## src/rtl/seq_detector_param_if.sv

```systemverilog
// Serial pattern detector bus: qualified input bit stream plus the match
// pulse, match counter and overflow flag coming back out.
// Optional macro SEQDET_CLR_EN adds the synchronous counter clear signal clr.
interface seq_detector_param_if #(
    parameter int CNT_W = 3
);
    logic             data;
    logic             data_vld;
    logic             match;
    logic [CNT_W-1:0] out;
    logic             ovf;
`ifdef SEQDET_CLR_EN
    logic             clr;

    modport master (output data, data_vld, clr, input match, out, ovf);
    modport slave  (input data, data_vld, clr, output match, out, ovf);
`else
    modport master (output data, data_vld, input match, out, ovf);
    modport slave  (input data, data_vld, output match, out, ovf);
`endif
endinterface

```

## src/rtl/seq_detector_param.sv

```systemverilog
// Parametrised serial pattern detector with match counter.
// Shifts in one bit per data_vld cycle, pulses match (one cycle after the
// completing bit) whenever the last PATTERN_W accepted bits equal PATTERN,
// and counts matches with optional saturation and a sticky overflow flag.
// Optional macro SEQDET_CLR_EN: adds the clr input, which zeroes out/ovf
// without touching detection state.
module seq_detector_param #(
    parameter int                   PATTERN_W = 4,
    parameter logic [PATTERN_W-1:0] PATTERN   = 4'b1010,
    parameter int                   OVERLAP   = 1,
    parameter int                   CNT_W     = 3,
    parameter int                   SATURATE  = 1
) (
    input  logic                 clk,
    input  logic                 rst_n,
    seq_detector_param_if.slave  bus
);
    // Fill counter must be able to hold PATTERN_W itself.
    localparam int               FILL_W    = $clog2(PATTERN_W + 1);
    localparam logic [FILL_W-1:0] FILL_FULL = FILL_W'(PATTERN_W);
    localparam logic [CNT_W-1:0]  CNT_MAX   = '1;

    logic [PATTERN_W-1:0] sreg_q, sreg_d;
    logic [FILL_W-1:0]    fill_q, fill_d;
    logic                 match_q, match_d;
    logic [CNT_W-1:0]     out_q, out_d;
    logic                 ovf_q, ovf_d;
    logic [CNT_W-1:0]     out_base;
    logic                 ovf_base;
    logic                 hit;

    // Next-state: shift/fill on valid bits, detect, then clear-then-count.
    always_comb begin
        sreg_d   = sreg_q;
        fill_d   = fill_q;
        hit      = 1'b0;
        out_base = out_q;
        ovf_base = ovf_q;

        if (bus.data_vld) begin
            sreg_d = {sreg_q[PATTERN_W-2:0], bus.data};
            if (fill_q != FILL_FULL) begin
                fill_d = fill_q + FILL_W'(1);
            end
            // fill gating keeps reset zeros from ever counting as pattern bits
            hit = (fill_d == FILL_FULL) && (sreg_d == PATTERN);
            // Non-overlapping search: the next match needs a full fresh window
            if (hit && (OVERLAP == 0)) begin
                fill_d = '0;
            end
        end

`ifdef SEQDET_CLR_EN
        // Clear takes effect first so a coincident match counts from zero
        if (bus.clr) begin
            out_base = '0;
            ovf_base = 1'b0;
        end
`endif

        out_d   = out_base;
        ovf_d   = ovf_base;
        match_d = hit;
        if (hit) begin
            if (out_base == CNT_MAX) begin
                ovf_d = 1'b1;
                out_d = (SATURATE != 0) ? CNT_MAX : '0;
            end else begin
                out_d = out_base + CNT_W'(1);
            end
        end
    end

    // State and registered outputs; reset aborts any partial pattern.
    always_ff @(posedge clk) begin
        if (!rst_n) begin
            sreg_q  <= '0;
            fill_q  <= '0;
            match_q <= 1'b0;
            out_q   <= '0;
            ovf_q   <= 1'b0;
        end else begin
            sreg_q  <= sreg_d;
            fill_q  <= fill_d;
            match_q <= match_d;
            out_q   <= out_d;
            ovf_q   <= ovf_d;
        end
    end

    assign bus.match = match_q;
    assign bus.out   = out_q;
    assign bus.ovf   = ovf_q;

endmodule

```

## src/flat_wrapper.sv

```systemverilog
// flat-port wrapper written by rule: the top's interface ports become plain ports
module seq_detector_param_flat 
#(
    parameter int                   PATTERN_W = 4,
    parameter logic [PATTERN_W-1:0] PATTERN   = 4'b1010,
    parameter int                   OVERLAP   = 1,
    parameter int                   CNT_W     = 3,
    parameter int                   SATURATE  = 1
)
  (clk, rst_n, bus_data, bus_data_vld, bus_match, bus_out, bus_ovf);
  seq_detector_param_if #(.CNT_W(CNT_W)) bus_i ();
  input  logic clk;
  input  logic rst_n;
  input wire logic [$bits(bus_i.data)-1:0] bus_data;
  input wire logic [$bits(bus_i.data_vld)-1:0] bus_data_vld;
  output wire logic [$bits(bus_i.match)-1:0] bus_match;
  output wire logic [$bits(bus_i.out)-1:0] bus_out;
  output wire logic [$bits(bus_i.ovf)-1:0] bus_ovf;
  assign bus_i.data = bus_data;
  assign bus_i.data_vld = bus_data_vld;
  assign bus_match = bus_i.match;
  assign bus_out = bus_i.out;
  assign bus_ovf = bus_i.ovf;
  seq_detector_param #(.PATTERN_W(PATTERN_W), .PATTERN(PATTERN), .OVERLAP(OVERLAP), .CNT_W(CNT_W), .SATURATE(SATURATE)) u_core (.clk(clk), .rst_n(rst_n), .bus(bus_i));
endmodule
```

## config.mk

```make
export PLATFORM = ihp-sg13g2
export DESIGN_NAME = seq_detector_param_flat
export DESIGN_NICKNAME = d
export VERILOG_FILES = /design/src/rtl/seq_detector_param_if.sv /design/src/rtl/seq_detector_param.sv /design/src/flat_wrapper.sv
export SDC_FILE = /design/constraint.sdc
export NUM_CORES = 1
export LEC_CHECK = 0
export ABC_AREA = 1
export ABC_CLOCK_PERIOD_IN_PS = 1000
export BUFFER_PORTS_ARGS = -buffer_cell sg13g2_buf_2
export CORE_AREA = 18 18 81 84
export DETAILED_ROUTE_END_ITERATION = 8
export DIE_AREA = 0 0 99 102
export GPL_ROUTABILITY_DRIVEN = 0
export PLACE_DENSITY = 0.49
export SLEW_MARGIN = 40
export SYNTH_ARGS = -nofsm -noshare
export SYNTH_HDL_FRONTEND = slang
export SYNTH_SLANG_ARGS = --single-unit
export TNS_END_PERCENT = 30
```

## constraint.sdc

```tcl
create_clock -name clk -period 1 [get_ports clk]
set_clock_uncertainty 0.2 [all_clocks]
set_input_delay 0.1 -clock clk [delete_from_list [all_inputs] [get_ports clk]]
set_output_delay 0.1 -clock clk [all_outputs]
set_load 0.02 [all_outputs]
```

==> impl_table.tex, run 1 <==
\begin{tabular}{lr}
\hline
Metric & Value \\
\hline
\multicolumn{2}{l}{\textbf{Yosys}} \\
\quad Post-synth top area share & 51.6\% \\
\quad Synthesized instance count & 65 \\
\quad Leading register cell type out of synthesis & dfrbpq\_1 \\
\quad Flops \& latches, synth & 11 \\
\quad Largest cells by area after synthesis & dfrbpq\_1, nand2\_1, a21oi\_1, buf\_16, nand3\_1 \\
\quad YS warnings & 1 \\
\quad Share of the yosys chip area belonging to registers & 51.6\% \\
\quad Post-Syn Area per Cell & 16.1 um\^{}2 \\
\quad Synth area leader & dfrbpq\_1 \\
\quad Post-synthesis instance area & 0.00105 mm\^{}2 \\
\quad Synth unique cells & 18 \\
\multicolumn{2}{l}{\textbf{Timing}} \\
\quad Sum of negative setup slack & 0 ns \\
\quad Max transition margin & 95.2\% \\
\quad Max Slew Vio Count & 0 \\
\quad Setup repair after global routing missed its margin & true \\
\quad Achievable Freq & 1020 MHz \\
\quad Slew @ Worst Pin & 0.121 ns \\
\quad Post-Route Hold Slack & -0.0364 ns \\
\quad Total count of hold-check failures in the final report & 3 \\
\quad Post-layout min period & 0.981 ns \\
\quad Final Cycle Share & 98.1\% \\
\quad Number of max-fanout violations in the final report & 0 \\
\quad Number of setup violations in the final report & 0 \\
\multicolumn{2}{l}{\textbf{Floorplan}} \\
\quad Ports placed on the boundary & 9 \\
\quad Total number of placement rows & 17 \\
\quad Total number of tap cells & 0 \\
\quad Die span in x & 99 um \\
\quad Initial Util & 26.1\% \\
\quad Core area & 0.00401 mm\^{}2 \\
\quad Chip height & 102 um \\
\quad Die area & 0.0101 mm\^{}2 \\
\multicolumn{2}{l}{\textbf{Route}} \\
\quad TritonRoute pass-1 iters & 3 \\
\quad Via Count & 438 \\
\quad Vias per cell & 4.81 \\
\quad Average wire per cell in the routed design & 15.7 um \\
\quad Routed wire length & 1.43 mm \\
\quad Count of nets left with antenna violations after detail routing & 0 \\
\quad Residual DRC & 0 \\
\quad Number of violations reported at the end of detailed-routing iteration 0 & 24 \\
\multicolumn{2}{l}{\textbf{Global routing}} \\
\quad Overall fraction of global-route tracks in use & 2.26\% \\
\quad Via count of the first global-routing pass & 465 \\
\quad Maximum number of pins on one net before global-route repair & 9 \\
\quad Number of antenna violations at the first check in global routing & 0 \\
\quad Global-route wire length before repair & 2.51 mm \\
\quad Grt ovf & 0 \\
\multicolumn{2}{l}{\textbf{Clocking}} \\
\quad TritonCTS Buffers & 3 \\
\quad Clock-pin transition on the worst setup and hold timing paths & 0.07 ns \\
\quad CTS Root Cell & buf\_2 \\
\quad TritonCTS clock tree & done \\
\quad Worst-Skew Late Latency & 0.17 ns \\
\quad Max clock buf depth & 2 \\
\quad Number of H-tree levels & 1 \\
\quad Number of clock sinks & 11 \\
\quad Number of hold-repair buffers added at the cts stage & 2 \\
\multicolumn{2}{l}{\textbf{Power}} \\
\quad Static Leak & 0.176 uW \\
\quad Peak VDD IR & 3880 uV \\
\quad Power density over the cells & 671 mW/mm\^{}2 \\
\multicolumn{2}{l}{\textbf{Final layout}} \\
\quad \# nets final & 96 \\
\quad Ratio of cells with drive above 1 in the final layout & 24.2\% \\
\quad Count of antenna diodes in the layout & 0 \\
\quad Final Instance Count excl. Fillers & 91 \\
\quad Area delta synth->final & 18.8\% \\
\quad Cell area after layout & 0.00124 mm\^{}2 \\
\multicolumn{2}{l}{\textbf{Critical path}} \\
\quad Max Fanout on Critical Path & 5 \\
\quad Largest stage delay on the critical path & 0.20 ns \\
\quad Category of the worst setup path launch point & register \\
\quad Type of destination of the critical path & register \\
\quad Series of cell instances along the critical path & nand3\_1 -> nor2\_2 -> nand2\_2 -> nand2\_1 -> nor2b\_2 \\
\quad Kind of cell adding the most delay to the critical path & simple AND/OR/NAND/NOR gates \\
\quad Crit Path Class & reg -> reg \\
\quad Arrival time reported for the critical path endpoint & 0.83 ns \\
\quad Critical path buffer and inverter count & 0 \\
\quad Endpoint required time on the critical path & 0.85 ns \\
\quad Standard cell with the maximum stage delay on the critical path & dfrbpq\_1 \\
\multicolumn{2}{l}{\textbf{Placed design}} \\
\quad DP Wirelength & 1.16 mm \\
\quad Dpl cell area & 0.00117 mm\^{}2 \\
\quad Number of placed cells counting well taps & 85 \\
\quad Buffers added on ports & 8 \\
\multicolumn{2}{l}{\textbf{Hold path}} \\
\quad Type of the worst min-delay path & in -> reg \\
\multicolumn{2}{l}{\textbf{Flow run}} \\
\quad Max-cap check violation count & 0 \\
\multicolumn{2}{l}{\textbf{Status}} \\
\quad Violated checks & hold timing \\
\quad Outcome & finished with violations \\
\hline
\end{tabular}
-- area by class of cell --
| class | instances | area, um^2 |
|---|---|---|
| multi-input combinational | 44 | 412 |
| sequential | 11 | 543 |
| timing repair buffer | 14 | 136 |
| clock buffer | 3 | 27.2 |
| fill | 275 | 2770 |
| clock inverter | 1 | 5.44 |
| tie | 11 | 79.8 |
| inverter | 7 | 38.1 |
-- what timing repair did --
action,in CTS,in global routing
hold endpoints to repair,9,3
gates resized for setup,0,3
setup endpoints to repair,0,5
setup buffers,0,0
-- final timing paths --
| path | cells after the start | to | slack (ns) | startpoint |
|---|---|---|---|---|
| max | 5 | u_core.bus.out[0] | 0.02 | u_core.sreg_q[2] |
| max reg2reg | 5 | u_core.bus.out[0] | 0.02 | u_core.sreg_q[2] |
| min reg2reg | 1 | u_core.fill_q[0] | 0.09 | u_core.fill_q[2] |
| min | 4 | u_core.fill_q[0] | -0.04 | bus_data_vld |
-- power breakdown --
group / internal (uW) / total (uW) / switching, uW
combinational: 27.4 / 59.6 / 32.2
sequential: 611 / 618 / 7.14
clock: 63.0 / 155 / 91.7
-- cells in the final DEF, fill, tap and decap left out, types with 2 or more instances in the layout --
| cell type | count |
|---|---|
| nor2b_2 | 2 |
| a21oi_1 | 7 |
| inv_1 | 8 |
| buf_2 | 12 |
| nor2b_1 | 2 |
| tiehi | 11 |
| nand3_1 | 5 |
| o21ai_1 | 5 |
| nand4_1 | 2 |
| nor2_2 | 3 |
| nor2_1 | 2 |
| buf_1 | 3 |
| nand2_2 | 2 |
| dfrbpq_2 | 2 |
| dlygate4sd3_1 | 2 |
| nand2_1 | 11 |
| dfrbpq_1 | 9 |
-- cells by family after synthesis --
| kind of cell | count (synthesis) | synth area share (%) |
|---|---|---|
| DFF | 11 | 51.6 |
| and+or+nand+nor | 30 | 25.9 |
| other | 1 | 0.694 |
| AOI/OAI and AO/OA | 12 | 10.4 |
| buffers and inverters | 9 | 8.68 |
| xor gates and xnor gates | 2 | 2.78 |
-- per-layer routing --
layer	routed length [um]	GRT usage, %	vias up
Metal1	-	-	258
Metal2	912	6.21	178
Metal4	2	0	0
Metal3	510	3.16	2
Metal5	0	0	-
-- per-stage QoR --
step / utilization, % / total power [uW] / worst slack, ns / hold slack (ns)
floorplan: - / 673 / 0.0813 / -0.0144
global placement: 29.1 / 682 / 0.0411 / 0.0817
detailed placement: 29.1 / 683 / 0.0316 / 0.0823
CTS: 30.8 / 838 / 0.00725 / -0.0404
global route: 31.0 / 867 / -0.0609 / -0.0348
finish: 31.0 / 833 / 0.0192 / -0.0364
-- synthesized netlist by cell type, types with 2 or more instances --
master and count:
dfrbpq_1 11, nor2b_1 2, nand3_1 5, nor2b_2 2, nand4_1 2, a21oi_1 7, o21ai_1 5, inv_1 7
nand2_1 12, nor2_1 2, nor2_2 3
-- worst min-delay path, stage by stage --
cell,delay [ns]
buf_2,0.08
xor2_1,0.06
nand2_1,0.04
a21oi_1,0.03
-- registers in the layout (all words and copies together), names as in the netlist --
signal,flops
u_core.bus.match,1
u_core.fill_q,3
u_core.sreg_q,3
u_core.bus.out,3
u_core.bus.ovf,1
Note: power is estimated with default switching activity, not from simulation.
==> run 2, diff against run 1 <==
- ABC_CLOCK_PERIOD_IN_PS: 1000 -> 900
- PLACE_DENSITY: 0.49 -> 0.5
- REMOVE_ABC_BUFFERS: default -> 1
- clock period: 1 -> 0.9 ns (I/O delays scaled with it)
==> run 2 against run 1 <==
Effect of this change: the run ends with hold timing, setup timing unresolved; worst setup slack got worse by 0.072 ns; critical path depth increased by 1; cell area rose by 9.2%; core utilization grew 2.9 points; non-clock buffer count rose by 13; largest cell class unchanged; final cell count is 14% higher; total power increased by 14%; global-route usage rose by 0.29 points; register-to-register slack got worse by 0.07 ns; fmax increased by 2.9%; clock power up 14%; wire length up 17%.
==> impl_table.tex, run 2 (synthesized netlist as in run 1, its figures left out) <==
\begin{tabular}{lr}
\hline
Metric & Value \\
\hline
\multicolumn{2}{l}{\textbf{Timing}} \\
\quad Slew @ Worst Pin & 0.122 ns (was 0.121 ns) \\
\quad Worst setup slack after layout & -0.0530 ns (was 0.0192 ns) \\
\quad Number of max-fanout violations in the final report & 0 (unchanged) \\
\quad Post-Route Hold Slack & -0.0651 ns (was -0.0364 ns) \\
\quad Achievable Freq & 1050 MHz (was 1020 MHz) \\
\quad Max Slew Vio Count & 0 (unchanged) \\
\quad Total count of hold-check failures in the final report & 5 (was 3) \\
\quad Post-layout min period & 0.953 ns (was 0.981 ns) \\
\quad Setup repair after global routing missed its margin & true (unchanged) \\
\quad Final Cycle Share & 106\% (was 98.1\%) \\
\quad Max transition margin & 95.1\% (was 95.2\%) \\
\quad Number of setup violations in the final report & 5 (was 0) \\
\multicolumn{2}{l}{\textbf{Global routing}} \\
\quad Metal3 usage in global routing & 4.57\% (was 3.16\%) \\
\quad Overall fraction of global-route tracks in use & 2.56\% (was 2.26\%) \\
\quad Number of antenna violations at the first check in global routing & 0 (unchanged) \\
\quad Grt ovf & 0 (unchanged) \\
\quad Global-route wire length before repair & 2.82 mm (was 2.51 mm) \\
\quad Via count of the first global-routing pass & 508 (was 465) \\
\quad Maximum number of pins on one net before global-route repair & 7 (was 9) \\
\quad Metal2 usage in global routing & 5.74\% (was 6.21\%) \\
\quad Metal4 track demand over resource in global routing & 0\% (unchanged) \\
\quad Global routing's busiest layer & Metal2 (unchanged) \\
\multicolumn{2}{l}{\textbf{Final layout}} \\
\quad Number of inserted filler cells in the final layout & 278 (was 275) \\
\quad \# nets final & 109 (was 96) \\
\quad Count of antenna diodes in the layout & 0 (unchanged) \\
\quad Area delta synth->final & 29.7\% (was 18.8\%) \\
\quad Ratio of cells with drive above 1 in the final layout & 23.1\% (was 24.2\%) \\
\quad Commonest non-fill, non-tap cells in the layout & buf\_2, buf\_1, nand2\_1 (was buf\_2, nand2\_1, tiehi) \\
\multicolumn{2}{l}{\textbf{Critical path}} \\
\quad Standard cell with the maximum stage delay on the critical path & dfrbpq\_2 (was dfrbpq\_1) \\
\quad Series of cell instances along the critical path & nor2\_2 -> nor2\_2 -> nor2\_2 -> nand2\_2 -> nand2\_1 -> nor2b\_2 (was nand3\_1 -> nor2\_2 -> nand2\_2 -> nand2\_1 -> nor2b\_2) \\
\quad Crit Path Class & reg -> reg (unchanged) \\
\quad Arrival time reported for the critical path endpoint & 0.80 ns (was 0.83 ns) \\
\quad Number of cells on the worst reg-to-reg path & 6 (was 5) \\
\quad Cell repeated most along the worst path & nor2\_2 \\
\quad Endpoint required time on the critical path & 0.75 ns (was 0.85 ns) \\
\quad Type of destination of the critical path & register (unchanged) \\
\quad Largest stage delay on the critical path & 0.21 ns (was 0.20 ns) \\
\quad Category of the worst setup path launch point & register (unchanged) \\
\quad Max Fanout on Critical Path & 5 (unchanged) \\
\multicolumn{2}{l}{\textbf{Clocking}} \\
\quad Number of hold-repair buffers added at the cts stage & 4 (was 2) \\
\quad Number of clock sinks & 11 (unchanged) \\
\quad Worst-Skew Late Latency & 0.17 ns (about the same) \\
\quad Number of H-tree levels & 1 (unchanged) \\
\quad TritonCTS Buffers & 3 (unchanged) \\
\quad Clock-pin transition on the worst setup and hold timing paths & 0.07 ns (about the same) \\
\quad CTS Root Cell & buf\_2 (unchanged) \\
\quad TritonCTS clock tree & done (unchanged) \\
\quad Max clock buf depth & 2 (unchanged) \\
\multicolumn{2}{l}{\textbf{Hold path}} \\
\quad Number of cells on the worst hold path & 3 (was 4) \\
\quad Type of the worst min-delay path & in -> reg (unchanged) \\
\multicolumn{2}{l}{\textbf{Power}} \\
\quad Static Leak & 0.168 uW (was 0.176 uW) \\
\quad Power after layout & 948 uW (was 833 uW) \\
\quad Peak VDD IR & 4480 uV (was 3880 uV) \\
\quad Power density over the cells & 699 mW/mm\^{}2 (was 671 mW/mm\^{}2) \\
\multicolumn{2}{l}{\textbf{Route}} \\
\quad Average wire per cell in the routed design & 16.1 um (was 15.7 um) \\
\quad Length of routed Metal4 wiring & 13 um (was 2 um) \\
\quad Amount of wire on Metal3 after detailed routing & 740 um (was 510 um) \\
\quad Vias per cell & 4.72 (was 4.81) \\
\quad Count of nets left with antenna violations after detail routing & 0 (unchanged) \\
\quad Via Count & 491 (was 438) \\
\quad Routed wire length & 1.67 mm (was 1.43 mm) \\
\quad Detailed-routing wirelength on Metal2 & 918 um (was 912 um) \\
\quad TritonRoute pass-1 iters & 4 (was 3) \\
\quad Residual DRC & 0 (unchanged) \\
\quad Number of violations reported at the end of detailed-routing iteration 0 & 25 (was 24) \\
\multicolumn{2}{l}{\textbf{Status}} \\
\quad Violated checks & hold timing, setup timing (was hold timing) \\
\quad Outcome & finished with violations (unchanged) \\
\multicolumn{2}{l}{\textbf{Floorplan}} \\
\quad Total number of placement rows & 17 (unchanged) \\
\quad Die span in x & 99 um (unchanged) \\
\quad Initial Util & 26.1\% (unchanged) \\
\quad Chip height & 102 um (unchanged) \\
\quad Total number of tap cells & 0 (unchanged) \\
\quad Die area & 0.0101 mm\^{}2 (unchanged) \\
\quad Core area & 0.00401 mm\^{}2 (unchanged) \\
\quad Ports placed on the boundary & 9 (unchanged) \\
\multicolumn{2}{l}{\textbf{Placed design}} \\
\quad DP Wirelength & 1.25 mm (was 1.16 mm) \\
\quad Buffers added on ports & 8 (unchanged) \\
\multicolumn{2}{l}{\textbf{Flow run}} \\
\quad Max-cap check violation count & 0 (unchanged) \\
\hline
\end{tabular}
## run 2: metrics by stage
stage | setup TNS [ns] | instances | area, um^2 | util [%] | worst slack (ns)
CTS | -0.237 | 103 | 1350 | 33.6 | -0.0607
finish | -0.165 | 104 | 1360 | 33.8 | -0.0530
detailed placement | -0.120 | 95 | 1240 | 31.0 | -0.0388
global placement | -0.0691 | 95 | 1240 | 31.0 | -0.0318
global route | -0.509 | 104 | 1360 | 33.8 | -0.114
floorplan | -0.0355 | 73 | 1070 | - | -0.0181
## run 2: timing repair
| item | CTS | global route |
|---|---|---|
| pin swaps | 6 | 3 |
| setup buffers | 0 | 1 |
| resized for setup | 3 | 3 |
| endpoints found under the setup margin | 6 | 11 |
| endpoints found under the hold margin | 6 | 3 |
## run 2: layer usage
metal   up-vias  share of wire [%]
Metal1      285                  -
Metal2      204                 55
Metal3        2                 44
Metal4        0               0.78
Metal5        -                  0
## run 2: area by class of cell
class	instances	area [um^2]	share of cell area, %
tie cells	11	79.8	5.89
repair buffers	27	249	18.3
inverters	7	38.1	2.81
flip-flops and latches	11	544	40.2
multi-input cells	44	412	30.4
clock inverters	1	5.44	0.402
clock buffers	3	27.2	2.01
## run 2: power breakdown
part / switching [uW] / internal, uW / total (uW)
clock network: 106 / 70.1 / 176
registers: 7.29 / 679 / 686
logic: 42.3 / 42.9 / 85.3
total: 156 / 792 / 948
## run 2: critical path: cells and delay by family (launching register included)
family / cells / cell delay, ns
flip-flops: 1 / 0.21
AND/OR/NAND/NOR: 6 / 0.43
## run 2: final timing paths
| kind | start | to | slack [ns] |
|---|---|---|---|
| max | u_core.fill_q[1] | u_core.bus.out[0] | -0.05 |
| min | bus_data_vld | u_core.sreg_q[2] | -0.07 |
| max reg2reg | u_core.fill_q[1] | u_core.bus.out[0] | -0.05 |
| min reg2reg | u_core.fill_q[2] | u_core.fill_q[0] | 0.09 |
==> run 3, diff against run 2 <==
==> constraint.sdc (replaced) <==
create_clock -name clk -period 0.9 [get_ports clk]
set_clock_uncertainty 0.2 [all_clocks]
set_input_delay 0.18 -clock clk [delete_from_list [all_inputs] [get_ports clk]]
set_output_delay 0.18 -clock clk [all_outputs]
set_load 0.02 [all_outputs]
==> run 3 against run 2 <==
Effect of this change: the flow finishes with violations (setup timing); critical path depth is 1 lower; non-clock buffer count is 3 lower; total power is 0.77% lower; worst setup slack worse by 0.0037 ns; worst hold slack better by 0.090 ns; sequential share of layout area is 0.46 points higher; global-route usage hardly changed; critical endpoint unchanged.
==> impl_table.tex, run 3 (synthesized netlist as in run 1, its figures left out) <==
\begin{tabular}{lr}
\hline
Metric & Value \\
\hline
\multicolumn{2}{l}{\textbf{Critical path}} \\
\quad Max Fanout on Critical Path & 5 (unchanged) \\
\quad Number of cells on the worst reg-to-reg path & 5 (was 6) \\
\quad Critical path origin & u\_core.sreg\_q[0] (was u\_core.fill\_q[1]) \\
\quad Endpoint required time on the critical path & 0.75 ns (about the same) \\
\quad Category of the worst setup path launch point & register (unchanged) \\
\quad Worst R2R End & u\_core.bus.out[0] (unchanged) \\
\quad End point of the critical path & u\_core.bus.out[0] (unchanged) \\
\quad Series of cell instances along the critical path & nand3\_1 -> nor2\_2 -> nand2\_2 -> nand2\_1 -> nor2b\_2 (was nor2\_2 -> nor2\_2 -> nor2\_2 -> nand2\_2 -> nand2\_1 -> nor2b\_2) \\
\quad Type of destination of the critical path & register (unchanged) \\
\quad Reg-to-reg setup timing slack & -0.06 ns (was -0.05 ns) \\
\quad Arrival time reported for the critical path endpoint & 0.81 ns (was 0.80 ns) \\
\quad Worst R2R Start & u\_core.sreg\_q[0] (was u\_core.fill\_q[1]) \\
\quad Largest stage delay on the critical path & 0.20 ns (was 0.21 ns) \\
\quad Crit Path Class & reg -> reg (unchanged) \\
\quad Standard cell with the maximum stage delay on the critical path & dfrbpq\_1 (was dfrbpq\_2) \\
\multicolumn{2}{l}{\textbf{Timing}} \\
\quad Total count of hold-check failures in the final report & 0 (was 5) \\
\quad Setup repair after global routing missed its margin & true (unchanged) \\
\quad Achievable Freq & 1050 MHz (about the same) \\
\quad Number of max-fanout violations in the final report & 0 (unchanged) \\
\quad Max Slew Vio Count & 0 (unchanged) \\
\quad Slew @ Worst Pin & 0.114 ns (was 0.122 ns) \\
\quad Final Cycle Share & 106\% (about the same) \\
\quad Worst setup slack after layout & -0.0567 ns (was -0.0530 ns) \\
\quad Max transition margin & 95.5\% (was 95.1\%) \\
\quad Post-layout min period & 0.957 ns (was 0.953 ns) \\
\quad Number of setup violations in the final report & 6 (was 5) \\
\quad Post-Route Hold Slack & 0.0245 ns (was -0.0651 ns) \\
\multicolumn{2}{l}{\textbf{Clocking}} \\
\quad Number of clock sinks & 11 (unchanged) \\
\quad Clock-pin transition on the worst setup and hold timing paths & 0.07 ns (about the same) \\
\quad TritonCTS clock tree & done (unchanged) \\
\quad Number of H-tree levels & 1 (unchanged) \\
\quad Max clock buf depth & 2 (unchanged) \\
\quad Worst-Skew Late Latency & 0.17 ns (about the same) \\
\quad TritonCTS Buffers & 3 (unchanged) \\
\quad CTS Root Cell & buf\_2 (unchanged) \\
\multicolumn{2}{l}{\textbf{Placed design}} \\
\quad Buffers added on ports & 8 (unchanged) \\
\quad DP Wirelength & 1.24 mm (was 1.25 mm) \\
\multicolumn{2}{l}{\textbf{Final layout}} \\
\quad \# nets final & 106 (was 109) \\
\quad Count of antenna diodes in the layout & 0 (unchanged) \\
\quad Commonest non-fill, non-tap cells in the layout & buf\_2, nand2\_1, buf\_1, tiehi, inv\_1 (was buf\_2, buf\_1, nand2\_1) \\
\quad Ratio of cells with drive above 1 in the final layout & 29.7\% (was 23.1\%) \\
\quad Area delta synth->final & 29.5\% (was 29.7\%) \\
\quad Leading cell type in the layout, fill and taps excluded & buf\_2 \\
\multicolumn{2}{l}{\textbf{Route}} \\
\quad Count of nets left with antenna violations after detail routing & 0 (unchanged) \\
\quad Via Count & 490 (was 491) \\
\quad Routed wire length & 1.60 mm (was 1.67 mm) \\
\quad TritonRoute pass-1 iters & 4 (unchanged) \\
\quad Number of violations reported at the end of detailed-routing iteration 0 & 15 (was 25) \\
\quad Average wire per cell in the routed design & 15.8 um (was 16.1 um) \\
\quad Vias per cell & 4.85 (was 4.72) \\
\quad Residual DRC & 0 (unchanged) \\
\multicolumn{2}{l}{\textbf{Global routing}} \\
\quad Maximum number of pins on one net before global-route repair & 9 (was 7) \\
\quad Global-route wire length before repair & 2.68 mm (was 2.82 mm) \\
\quad Grt ovf & 0 (unchanged) \\
\quad Overall fraction of global-route tracks in use & 2.53\% (was 2.56\%) \\
\quad Number of antenna violations at the first check in global routing & 0 (unchanged) \\
\quad Via count of the first global-routing pass & 495 (was 508) \\
\multicolumn{2}{l}{\textbf{Floorplan}} \\
\quad Die span in x & 99 um (unchanged) \\
\quad Core area & 0.00401 mm\^{}2 (unchanged) \\
\quad Initial Util & 26.1\% (unchanged) \\
\quad Die area & 0.0101 mm\^{}2 (unchanged) \\
\quad Total number of placement rows & 17 (unchanged) \\
\quad Ports placed on the boundary & 9 (unchanged) \\
\quad Chip height & 102 um (unchanged) \\
\quad Total number of tap cells & 0 (unchanged) \\
\multicolumn{2}{l}{\textbf{Hold path}} \\
\quad Beginning of the worst hold path & rst\_n (was bus\_data\_vld) \\
\quad Type of the worst min-delay path & in -> reg (unchanged) \\
\multicolumn{2}{l}{\textbf{Flow run}} \\
\quad Max-cap check violation count & 0 (unchanged) \\
\multicolumn{2}{l}{\textbf{Power}} \\
\quad Peak VDD IR & 10400 uV (was 4480 uV) \\
\quad Power density over the cells & 695 mW/mm\^{}2 (was 699 mW/mm\^{}2) \\
\quad Power after layout & 941 uW (was 948 uW) \\
\quad Static Leak & 0.170 uW (was 0.168 uW) \\
\multicolumn{2}{l}{\textbf{Status}} \\
\quad Violated checks & setup timing (was hold timing, setup timing) \\
\quad Outcome & finished with violations (unchanged) \\
\hline
\end{tabular}
## run 3: changes by cell type in the layout (fill, tap and decap cells not counted), sizes merged
cell | previous run | this run
dlygate4sd3 | 3 | 0
dlygate4sd2 | 1 | 0
buf | 26 | 27
## run 3: power by group
group | switching [uW] | internal, uW | total [uW]
Combinational | 41.2 | 35.5 | 76.7
Sequential | 7.44 | 680 | 687
Clock | 106 | 70.2 | 177
Total | 155 | 785 | 941
## run 3: what timing repair did
item	in CTS	in global routing
endpoints found under the setup margin	9	10
pin swaps	3	3
setup buffers	1	0
gates resized for setup	9	4
hold buffers	0	0
## run 3: worst max-delay path: cells and delay by family (launching register included)
kind             cells  cell delay, ns
DFF                  1            0.20
and+or+nand+nor      5            0.43
## run 3: how the worst min path moves through the flow
stage | slack [ns] | cells past startpoint | end
after detailed placement | 0.08 | 1 | u_core.fill_q[0]
after global placement | 0.07 | 1 | u_core.fill_q[0]
after CTS | 0.01 | 3 | u_core.fill_q[0]
final | 0.02 | 3 | u_core.fill_q[0]
after floorplan | 0.05 | 1 | u_core.sreg_q[0]
after global routing | 0.02 | 3 | u_core.sreg_q[2]
## run 3: cell type report
type | instances | area, um^2
fill | 278 | 2660
multi-input combinational | 44 | 412
timing repair buffer | 24 | 241
sequential | 11 | 550
clock buffer | 3 | 27.2
tie | 11 | 79.8
clock inverter | 1 | 5.44
inverter | 7 | 38.1
## run 3: through the flow
step	util (%)	setup WS, ns	instances	TNS [ns]	instance area (um^2)
after floorplan	-	-0.0181	73	-0.0355	1070
after global placement	31.2	-0.116	96	-0.497	1250
after detailed placement	31.2	-0.119	96	-0.576	1250
after CTS	33.3	-0.0657	101	-0.237	1330
after global routing	33.8	-0.100	101	-0.609	1350
final	33.8	-0.0567	101	-0.166	1350
## run 3: layer usage
metal / routed length (um) / global-route usage [%]
Metal3: 712 / 4.61
Metal4: 0 / 0
Metal5: 0 / 0
Metal2: 886 / 5.59
